===== config.mk =====
export PLATFORM = asap7
export DESIGN_NAME = calculator_control
export DESIGN_NICKNAME = d
export VERILOG_FILES = /design/src/rtl/calculator_pkg.sv /design/src/rtl/calculator_edge_detect.sv /design/src/rtl/calculator_control.sv
export SDC_FILE = /design/constraint.sdc
export NUM_CORES = 1
export LEC_CHECK = 0
export BUFFER_PORTS_ARGS = -buffer_cell BUFx2_ASAP7_75t_R
export CORE_UTILIZATION = 40
export CORNER = TC
export CTS_CLUSTER_SIZE = 8
export DETAILED_ROUTE_END_ITERATION = 10
export GPL_TIMING_DRIVEN = 0
export PLACE_DENSITY = 0.64
export SYNTH_ARGS = -nofsm -noshare
export SYNTH_HDL_FRONTEND = slang
export SYNTH_SLANG_ARGS = --single-unit
export TNS_END_PERCENT = 50

===== constraint.sdc =====
# times in ps, capacitances in fF
create_clock -name clk -period 630 [get_ports clk]
set_input_delay 31.5 -clock clk [delete_from_list [all_inputs] [get_ports clk]]
set_output_delay 31.5 -clock clk [all_outputs]
set_load 5 [all_outputs]

===== src/rtl/calculator_pkg.sv =====
// Shared types and constants for the calculator sequencing logic.
package calculator_pkg;

    typedef enum logic [1:0] {
        S_ENTRY_A = 2'd0,
        S_OP      = 2'd1,
        S_ENTRY_B = 2'd2,
        S_RESULT  = 2'd3
    } state_t;

    typedef enum logic {
        OP_ADD = 1'b0,
        OP_SUB = 1'b1
    } op_t;

    localparam int SLIDER_N = 4;

endpackage


===== src/rtl/calculator_edge_detect.sv =====
// Rising-edge detector for one debounced button level; history resets to 1 so a
// button already held when reset releases does not count as a press.
module calculator_edge_detect (
    input  logic clk,
    input  logic rst_n,
    input  logic level_i,
    output logic press_o
);

    logic hist_q;

    always_ff @(posedge clk or negedge rst_n) begin
        if (!rst_n) hist_q <= 1'b1;
        else        hist_q <= level_i;
    end

    assign press_o = level_i & ~hist_q;

endmodule


===== src/rtl/calculator_control.sv =====
// Calculator sequencing FSM: captures two 4-bit operands, applies add/sub with
// carry/borrow, supports chaining from the last result, and registers the display.
module calculator_control
    import calculator_pkg::*;
#(
    parameter int WIDTH = 8
) (
    input  logic             clk,
    input  logic             reset,
    input  logic             button_clr,
    input  logic             button_ent,
    input  logic             button_add,
    input  logic             button_sub,
    input  logic             slider_1,
    input  logic             slider_2,
    input  logic             slider_3,
    input  logic             slider_4,
    output logic [WIDTH-1:0] display,
    output logic [1:0]       state_code,
    output logic             op_is_sub,
    output logic             overflow,
    output logic             result_valid
);

    logic press_clr, press_ent, press_add, press_sub;
    logic clr_p, ent_p, add_p, sub_p;

    calculator_edge_detect u_ed_clr (.clk(clk), .rst_n(reset), .level_i(button_clr), .press_o(press_clr));
    calculator_edge_detect u_ed_ent (.clk(clk), .rst_n(reset), .level_i(button_ent), .press_o(press_ent));
    calculator_edge_detect u_ed_add (.clk(clk), .rst_n(reset), .level_i(button_add), .press_o(press_add));
    calculator_edge_detect u_ed_sub (.clk(clk), .rst_n(reset), .level_i(button_sub), .press_o(press_sub));

    // Only the highest-priority press in a cycle survives: clr > ent > add > sub.
    assign clr_p = press_clr;
    assign ent_p = press_ent & ~press_clr;
    assign add_p = press_add & ~press_clr & ~press_ent;
    assign sub_p = press_sub & ~press_clr & ~press_ent & ~press_add;

    logic [SLIDER_N-1:0] slider_nib;
    logic [WIDTH-1:0]    slider_val;
    assign slider_nib = {slider_4, slider_3, slider_2, slider_1};
    assign slider_val = WIDTH'(slider_nib);

    state_t           state_q, state_d;
    op_t              op_q, op_d;
    logic [WIDTH-1:0] opa_q, opa_d;
    logic [WIDTH-1:0] res_q, res_d;
    logic [WIDTH-1:0] disp_q, disp_d;
    logic             ovf_q, ovf_d;
    logic             valid_q;
    logic [WIDTH:0]   sum;
    logic [WIDTH-1:0] diff;

    assign sum  = {1'b0, opa_q} + {1'b0, slider_val};
    assign diff = opa_q - slider_val;

    always_ff @(posedge clk or negedge reset) begin
        if (!reset) begin
            state_q <= S_ENTRY_A;
            op_q    <= OP_ADD;
            opa_q   <= '0;
            res_q   <= '0;
            disp_q  <= '0;
            ovf_q   <= 1'b0;
            valid_q <= 1'b0;
        end else begin
            state_q <= state_d;
            op_q    <= op_d;
            opa_q   <= opa_d;
            res_q   <= res_d;
            disp_q  <= disp_d;
            ovf_q   <= ovf_d;
            valid_q <= (state_d == S_RESULT);
        end
    end

    always_comb begin
        state_d = state_q;
        op_d    = op_q;
        opa_d   = opa_q;
        res_d   = res_q;
        ovf_d   = ovf_q;
        if (clr_p) begin
            state_d = S_ENTRY_A;
            op_d    = OP_ADD;
            opa_d   = '0;
            res_d   = '0;
            ovf_d   = 1'b0;
        end else begin
            unique case (state_q)
                S_ENTRY_A: begin
                    if (ent_p) begin
                        opa_d   = slider_val;
                        state_d = S_OP;
                    end
                end
                S_OP: begin
                    if (add_p) begin
                        op_d    = OP_ADD;
                        state_d = S_ENTRY_B;
                    end else if (sub_p) begin
                        op_d    = OP_SUB;
                        state_d = S_ENTRY_B;
                    end
                end
                S_ENTRY_B: begin
                    if (ent_p) begin
                        if (op_q == OP_SUB) begin
                            res_d = diff;
                            ovf_d = (opa_q < slider_val);
                        end else begin
                            res_d = sum[WIDTH-1:0];
                            ovf_d = sum[WIDTH];
                        end
                        state_d = S_RESULT;
                    end else if (add_p) begin
                        op_d = OP_ADD;
                    end else if (sub_p) begin
                        op_d = OP_SUB;
                    end
                end
                S_RESULT: begin
                    // Chain: last result becomes the first operand of the next op.
                    if (add_p || sub_p) begin
                        opa_d   = res_q;
                        op_d    = sub_p ? OP_SUB : OP_ADD;
                        ovf_d   = 1'b0;
                        state_d = S_ENTRY_B;
                    end
                end
                default: state_d = S_ENTRY_A;
            endcase
        end
    end

    always_comb begin
        disp_d = slider_val;
        unique case (state_d)
            S_OP:     disp_d = opa_d;
            S_RESULT: disp_d = res_d;
            default:  disp_d = slider_val;
        endcase
    end

    assign display      = disp_q;
    assign state_code   = state_q;
    assign op_is_sub    = (op_q == OP_SUB);
    assign overflow     = ovf_q;
    assign result_valid = valid_q;

endmodule


# [Word-level counts from Yosys, hierarchy flattened]
# Cells that the tools add are included.
[totals] regBits=33 in_bits=10
[classes] add_sub_neg=2 magnitude_cmp=1 n_eq_ne=8 mux=28 bitwise=17 n_reduce_logical=6
[ops] operator="$mux W8" n=7
[ops] operator="$pmux W8 S2" n=2
[ops] operator="$mux W2" n=6
[ops] operator="$and A1 B1 Y1" n=10
[ops] operator="$mux W1" n=10
[ops] operator="$add A8 B4 Y9" n=1
[ops] operator="$ne A3 B3 Y1 const B" n=3
[ops] operator="$lt A8 B4 Y1" n=1
[ops] operator="$pmux W2 S4" n=1
[ops] operator="$sub A8 B4 Y8" n=1
[ops] operator="$not A1 Y1" n=7
[ops] operator="$eq A2 B2 Y1 const B" n=3
[ops] operator="$reduce_and A3 Y1" n=2
[ops] operator="$eq A2 B1 Y1 const B" n=2
[ops] operator="$reduce_bool A4 Y1" n=1
[ops] operator="$pmux W1 S3" n=1
[ops] operator="$reduce_bool A3 Y1" n=1
[ops] operator="$logic_not A2 Y1" n=1
[ops] operator="$pmux W1 S2" n=1
[ops] operator="$logic_or A1 B1 Y1" n=1

# [Depth between registers and ports, before layout]
[depth] ltp_word=12 mapped_depth=10

# [Cells and area by module]
# A second synthesis with hierarchy kept.
[unflattened] hier_cells=242 area_unflattened_um2=34.336
[modules_own_cells] mod="calculator_control" instances=1 cells_per_inst=230 area_each_um2=32.061
[modules_own_cells] mod="calculator_edge_detect" instances=4 cells_per_inst=3 area_each_um2=0.569

# [Worst setup path after synthesis]
# No wires, ideal clock.
[synth_path] path_type="reg-to-reg" start="register opa_q[0]" end="register disp_q[6] (netlist: display[6])" setup_time_ps=19.1 arrival_time_ps=307.8 required_ps=610.9 setup_slack_ps=303.1 path_stages_with_launch=11 path_buffers=1 period_less_slack_ps=326.9 path_cell_list="DFFASRHQNx1 -> BUFx2 -> AND2x2 -> FAx1 -> INVx1 -> MAJx2 -> MAJx2 -> AND3x1 -> AO32x1 -> XNOR2x2 -> AO21x1"
[synth_via] elab_chain_len=6 elab_cells_between_ends=7 cone_classes="2 x add/sub; 5 x mux"
[synth_lines] element="from (decl)" line_no="calculator_control.sv:46" source="logic [WIDTH-1:0] opa_q, opa_d;"
[synth_lines] element="from (signal assigned)" line_no="calculator_control.sv:69" source="opa_q <= opa_d;"
[synth_lines] element="$add A8 B4 Y9 or $sub A8 B4 Y8 (tied branches)" line_no="calculator_control.sv:54, calculator_control.sv:55"
[synth_lines] element="$mux W8 (*)" line_no="calculator_control.sv:108" source="if (op_q == OP_SUB) begin"
[synth_lines] element="$mux W8 (*)" line_no="calculator_control.sv:107" source="if (ent_p) begin"
[synth_lines] element="$mux W8 (*)" line_no="calculator_control.sv:90" source="unique case (state_q)"
[synth_lines] element="$mux W8 (*)" line_no="calculator_control.sv:83" source="if (clr_p) begin"
[synth_lines] element="$pmux W8 S2 (*)" line_no="calculator_control.sv:138" source="unique case (state_d)"
[synth_lines] element="named net disp_d[6]" line_no="calculator_control.sv:48" source="logic [WIDTH-1:0] disp_q, disp_d;"
[synth_lines] element="to (signal assigned)" line_no="calculator_control.sv:71" source="disp_q <= disp_d;"
[synth_lines] element="to (decl)" line_no="calculator_control.sv:48"
# The timed path passes the listed nets; every way through them passes the cells marked *.
# A chain may end at the register's enable or synchronous reset.

# [Worst setup path after layout]
[layout_path] start="register opa_q[0]" end="register res_q[6]"
[layout_via] elab_chain_len=5 elab_cells_between_ends=6 cone_classes="2 x add/sub; 4 x mux"
[layout_lines] element="$add A8 B4 Y9 or $sub A8 B4 Y8 (tied branches)" line_no="calculator_control.sv:54, calculator_control.sv:55"
[layout_lines] element="$mux W8 (*)" line_no="calculator_control.sv:108"
[layout_lines] element="$mux W8 (*)" line_no="calculator_control.sv:107"
[layout_lines] element="$mux W8 (*)" line_no="calculator_control.sv:90"
[layout_lines] element="$mux W8 (*)" line_no="calculator_control.sv:83"
[layout_lines] element="named net res_d[6]" line_no="calculator_control.sv:47" source="logic [WIDTH-1:0] res_q, res_d;"
[layout_lines] element="to (signal assigned)" line_no="calculator_control.sv:70" source="res_q <= res_d;"
[layout_lines] element="to (decl)" line_no="calculator_control.sv:47"
# Marks and branches as above.

==> out/metrics.csv <==
stage;metric;value;unit
clock_network;cts-root-buf;BUFx2;
worst_setup_path;worstPathMaxFanout;6;
sta;worst_slew_pin_slew;150;ps
power_and_ir_drop;internal_power;0.0872;mW
routing;first_iter_violations;14;
power_and_ir_drop;ir_drop;0.947;mV
global_routing;busiest_layer;M2;
layout;syn2layout_area_growth;20.5;%
sta;fin_crit_sh;55.5;%
die;fp.dieH;10.6;um
sta;hold_violations;0;
sta;fmax;2860;MHz
sta;final-max-slew-violation-count;0;
die;dieArea;112;um2
layout;regArea;12.5;um2
global_routing;overflow;0;
sta;rsz0062_at_grt;no;
place;port_buffers;22;
global_routing;grt_pass1_wl;876;um
power_and_ir_drop;fin_total_pwr;0.142;mW
layout;design_area;35.3;um2
power_and_ir_drop;pwr-share-seq;34.1;%
worst_setup_path;worst_r2r_endpoint;res_q[6];
die;start_util;41.1;%
power_and_ir_drop;swShare;38.5;%
synth;synth_xor_area_share;4.92;%
synth;yosysUniqueCellTypes;37;
clock_network;cts_setup_buffers;0;
worst_hold_path;hold_path_class;input pin to async pin;
place;placedCellCount;320;
routing;wl;544;um
outcome;status;finished clean;
power_and_ir_drop;p_leak;24.3;nW
layout;layout_commonest_cell;BUFx2;
sta;maxSlewHeadroom;53.2;%
clock_network;cts_tree;built;
synth;synth_compound_area_share;22.5;%
global_routing;grt_pass1_vias;1889;
global_routing;grtUsagem2;13.3;%
clock_network;cts_buffer_depth;2;
worst_setup_path;worstSetupPathType;flop to flop;
global_routing;use_m4;2.23;%
layout;fin_cells;335;
synth;seq_area_frac_synth;42.7;%
layout;antenna_cells;0;
layout;utilization;49.5;%
worst_setup_path;reg2reg_setup_slack;280;ps
synth;netlist_area;29.3;um2
power_and_ir_drop;switchingPower;0.0546;mW
die;ios;23;
sta;period_minus_slack;350;ps
place;place.detailed.hpwl;396;um
clock_network;clk_pin_slew_worst_paths;30;ps
place;gp_congestion;0.536;
worst_setup_path;r2r_cells;10;
routing;viasPerCell;6.09;
layout;final_cell_mix;BUFx2, DFFASRHQNx1, TIEHIx1;
power_and_ir_drop;combPwrFrac;41.4;%
synth;ys_seq_elements;33;
clock_network;clock-sinks;33;
worst_setup_path;r2r-start;opa_q[0];
synth;yosys_warnings;1;
worst_setup_path;end_kind;flop;
worst_setup_path;worstPathCellList;BUFx2 -> AND2x2 -> FAx1 -> INVx1 -> MAJx2 -> MAJx2 -> AND3x1 -> AO32x1 -> XNOR2x2 -> AO21x1;
worst_setup_path;crit_path_top_delay_cell;DFFASRHQNx1;
sta;fin_skew;4.88;ps
clock_network;h-tree-depth;2;
global_routing;grt_max_degree;34;
synth;synth_comb_area_leader;compound AO/OA/AOI/OAI gates;
worst_setup_path;max_stage_delay;59;ps
layout;fillers;389;
synth;synth_simple_gate_area_share;19.7;%
power_and_ir_drop;power_density;4020;nW/um2
die;die_w;10.6;um
worst_setup_path;cp.required;664;ps
power_and_ir_drop;pwr-share-clk;24.5;%
routing;drc_errors;0;
worst_setup_path;cp.buffers_inverters;2;
sta;setup_tns;0;ps
synth;avgSynthCellArea;0.144;um2
routing;first_pass_iters;2;
clock_network;cts_made_buffers;5;
routing;route.vias.total;2040;
global_routing;grt_usage;6.28;%
synth;synth_fa_ha_area_share;3.18;%
layout;drive_gt1_share;35.2;%
clock_network;clk_latency;51;ps
global_routing;gr-usage-m3;13.1;%
worst_setup_path;critPathArrivalTime;384;ps
layout;final_nets;285;
worst_setup_path;crit_path_frequent_cell;MAJx2;
worst_setup_path;startpoint_type;flop;
job;max_cap_violations;0;
sta;setup_viol;0;
layout;multi_input_area;14.8;um2
worst_setup_path;critical-path-top-delay-family;adder cells;
die;core_area;71.4;um2
die;rows;31;
place;place_area;34.1;um2
routing;ant_nets;0;
routing;routedWlPerCell;1.62;um
synth;synth_cells;204;
==> power groups by stage <==
stage,Sequential [mW],Combinational (mW),Clock [mW]
final,0.0484,0.0587,0.0348
after global routing,0.0486,0.0614,0.0371
after CTS,0.0484,0.0588,0.0355
after detailed placement,0.0498,0.0578,0
after global placement,0.0498,0.0576,0
after floorplan,0.0495,0.0482,0
==> sequential cells by signal (all words and copies together), names as in the netlist, 2 cells and up <==
| name | count |
|---|---|
| display | 8 |
| opa_q | 8 |
| res_q | 8 |
| state_code | 2 |
==> cells by family (layout without fill, tap and decap cells) <==
kind of cell / after synthesis / in the layout
AOI/OAI and AO/OA: 60 / 60
and+or+nand+nor: 60 / 60
buffers and inverters: 35 / 72
DFF: 33 / 33
xor gates and xnor gates: 9 / 9
adders and majority gates: 6 / 6
other: 1 / 33
==> how the worst max path moves through the flow <==
stage / endpoint / cells after the start / slack [ps] / startpoint
floorplan: display[6] / 10 / 303 / opa_q[0]
finish: res_q[6] / 10 / 280 / opa_q[0]
global placement: res_q[6] / 10 / 289 / opa_q[0]
detailed placement: res_q[6] / 10 / 288 / opa_q[0]
global route: res_q[6] / 10 / 270 / opa_q[0]
CTS: res_q[6] / 10 / 282 / opa_q[0]
==> repair_timing <==
action                                  4_1_cts  5_1_grt
resized for setup                             0        0
endpoints found under the hold margin         4        0
endpoints found under the setup margin        0        0
hold buffers                                  8        0
==> per-layer routing <==
metal | share of wire (%) | routed length (um)
M6 | 0 | 0
M3 | 52 | 282
M5 | 2.4 | 13
M4 | 7.4 | 40
M2 | 38 | 208
M7 | 0 | 0
==> Yosys cell counts <==
| cell | instances | area share (%) |
|---|---|---|
| OA21x2 | 8 | 2.8 |
| AO22x2 | 1 | 0.50 |
| OA211x2 | 1 | 0.40 |
| XOR2x2 | 2 | 1.1 |
| AOI21x1 | 1 | 0.40 |
| NAND2x2 | 1 | 0.50 |
| DFFASRHQNx1 | 33 | 43 |
| BUFx2 | 7 | 1.7 |
| NOR3x1 | 1 | 0.55 |
| AND2x2 | 11 | 3.3 |
| OR2x2 | 4 | 1.2 |
| INVx1 | 22 | 3.3 |
| XNOR2x2 | 7 | 3.8 |
| AO21x1 | 26 | 7.8 |
| OAI21x1 | 5 | 2.0 |
| NAND2x1 | 5 | 1.5 |
| AO32x1 | 4 | 1.6 |
| BUFx3 | 1 | 0.30 |
| AND3x1 | 7 | 2.1 |
| NOR2x2 | 2 | 0.99 |
| NAND3x2 | 1 | 0.99 |
| FAx1 | 2 | 1.4 |
| AO222x2 | 1 | 0.60 |
| AO22x1 | 6 | 2.7 |
| INVx2 | 3 | 0.60 |
| MAJx2 | 4 | 1.8 |
| OAI22x1 | 4 | 2.0 |
| AND4x1 | 3 | 1.0 |
| NOR2x1 | 19 | 5.7 |
| OR5x1 | 1 | 0.40 |
| OA31x2 | 2 | 1.5 |
| BUFx6f | 1 | 0.50 |
| OR4x1 | 1 | 0.35 |
| BUFx4f | 1 | 0.40 |
| AO21x2 | 1 | 0.35 |
| OR3x1 | 4 | 1.2 |
| TIEHIx1 | 1 | 0.15 |
==> through the flow <==
step / setup WS, ps / hold slack [ps]
final: 280 / 2.54
after detailed placement: 288 / 39.5
after global routing: 270 / 5.04
after global placement: 289 / 39.5
after floorplan: 303 / 4.83
after CTS: 282 / 4.39
==> final cells by class <==
type / instances / area share [%]
repair buffers: 30 / 6.19
plain buffers: 10 / 2.44
well taps: 62 / 5.12
flip-flops and latches: 33 / 35.4
inverters: 25 / 3.22
multi-input cells: 135 / 41.8
tie cells: 33 / 4.09
clock buffers: 7 / 1.73
Power figures use the tool's default switching activity.
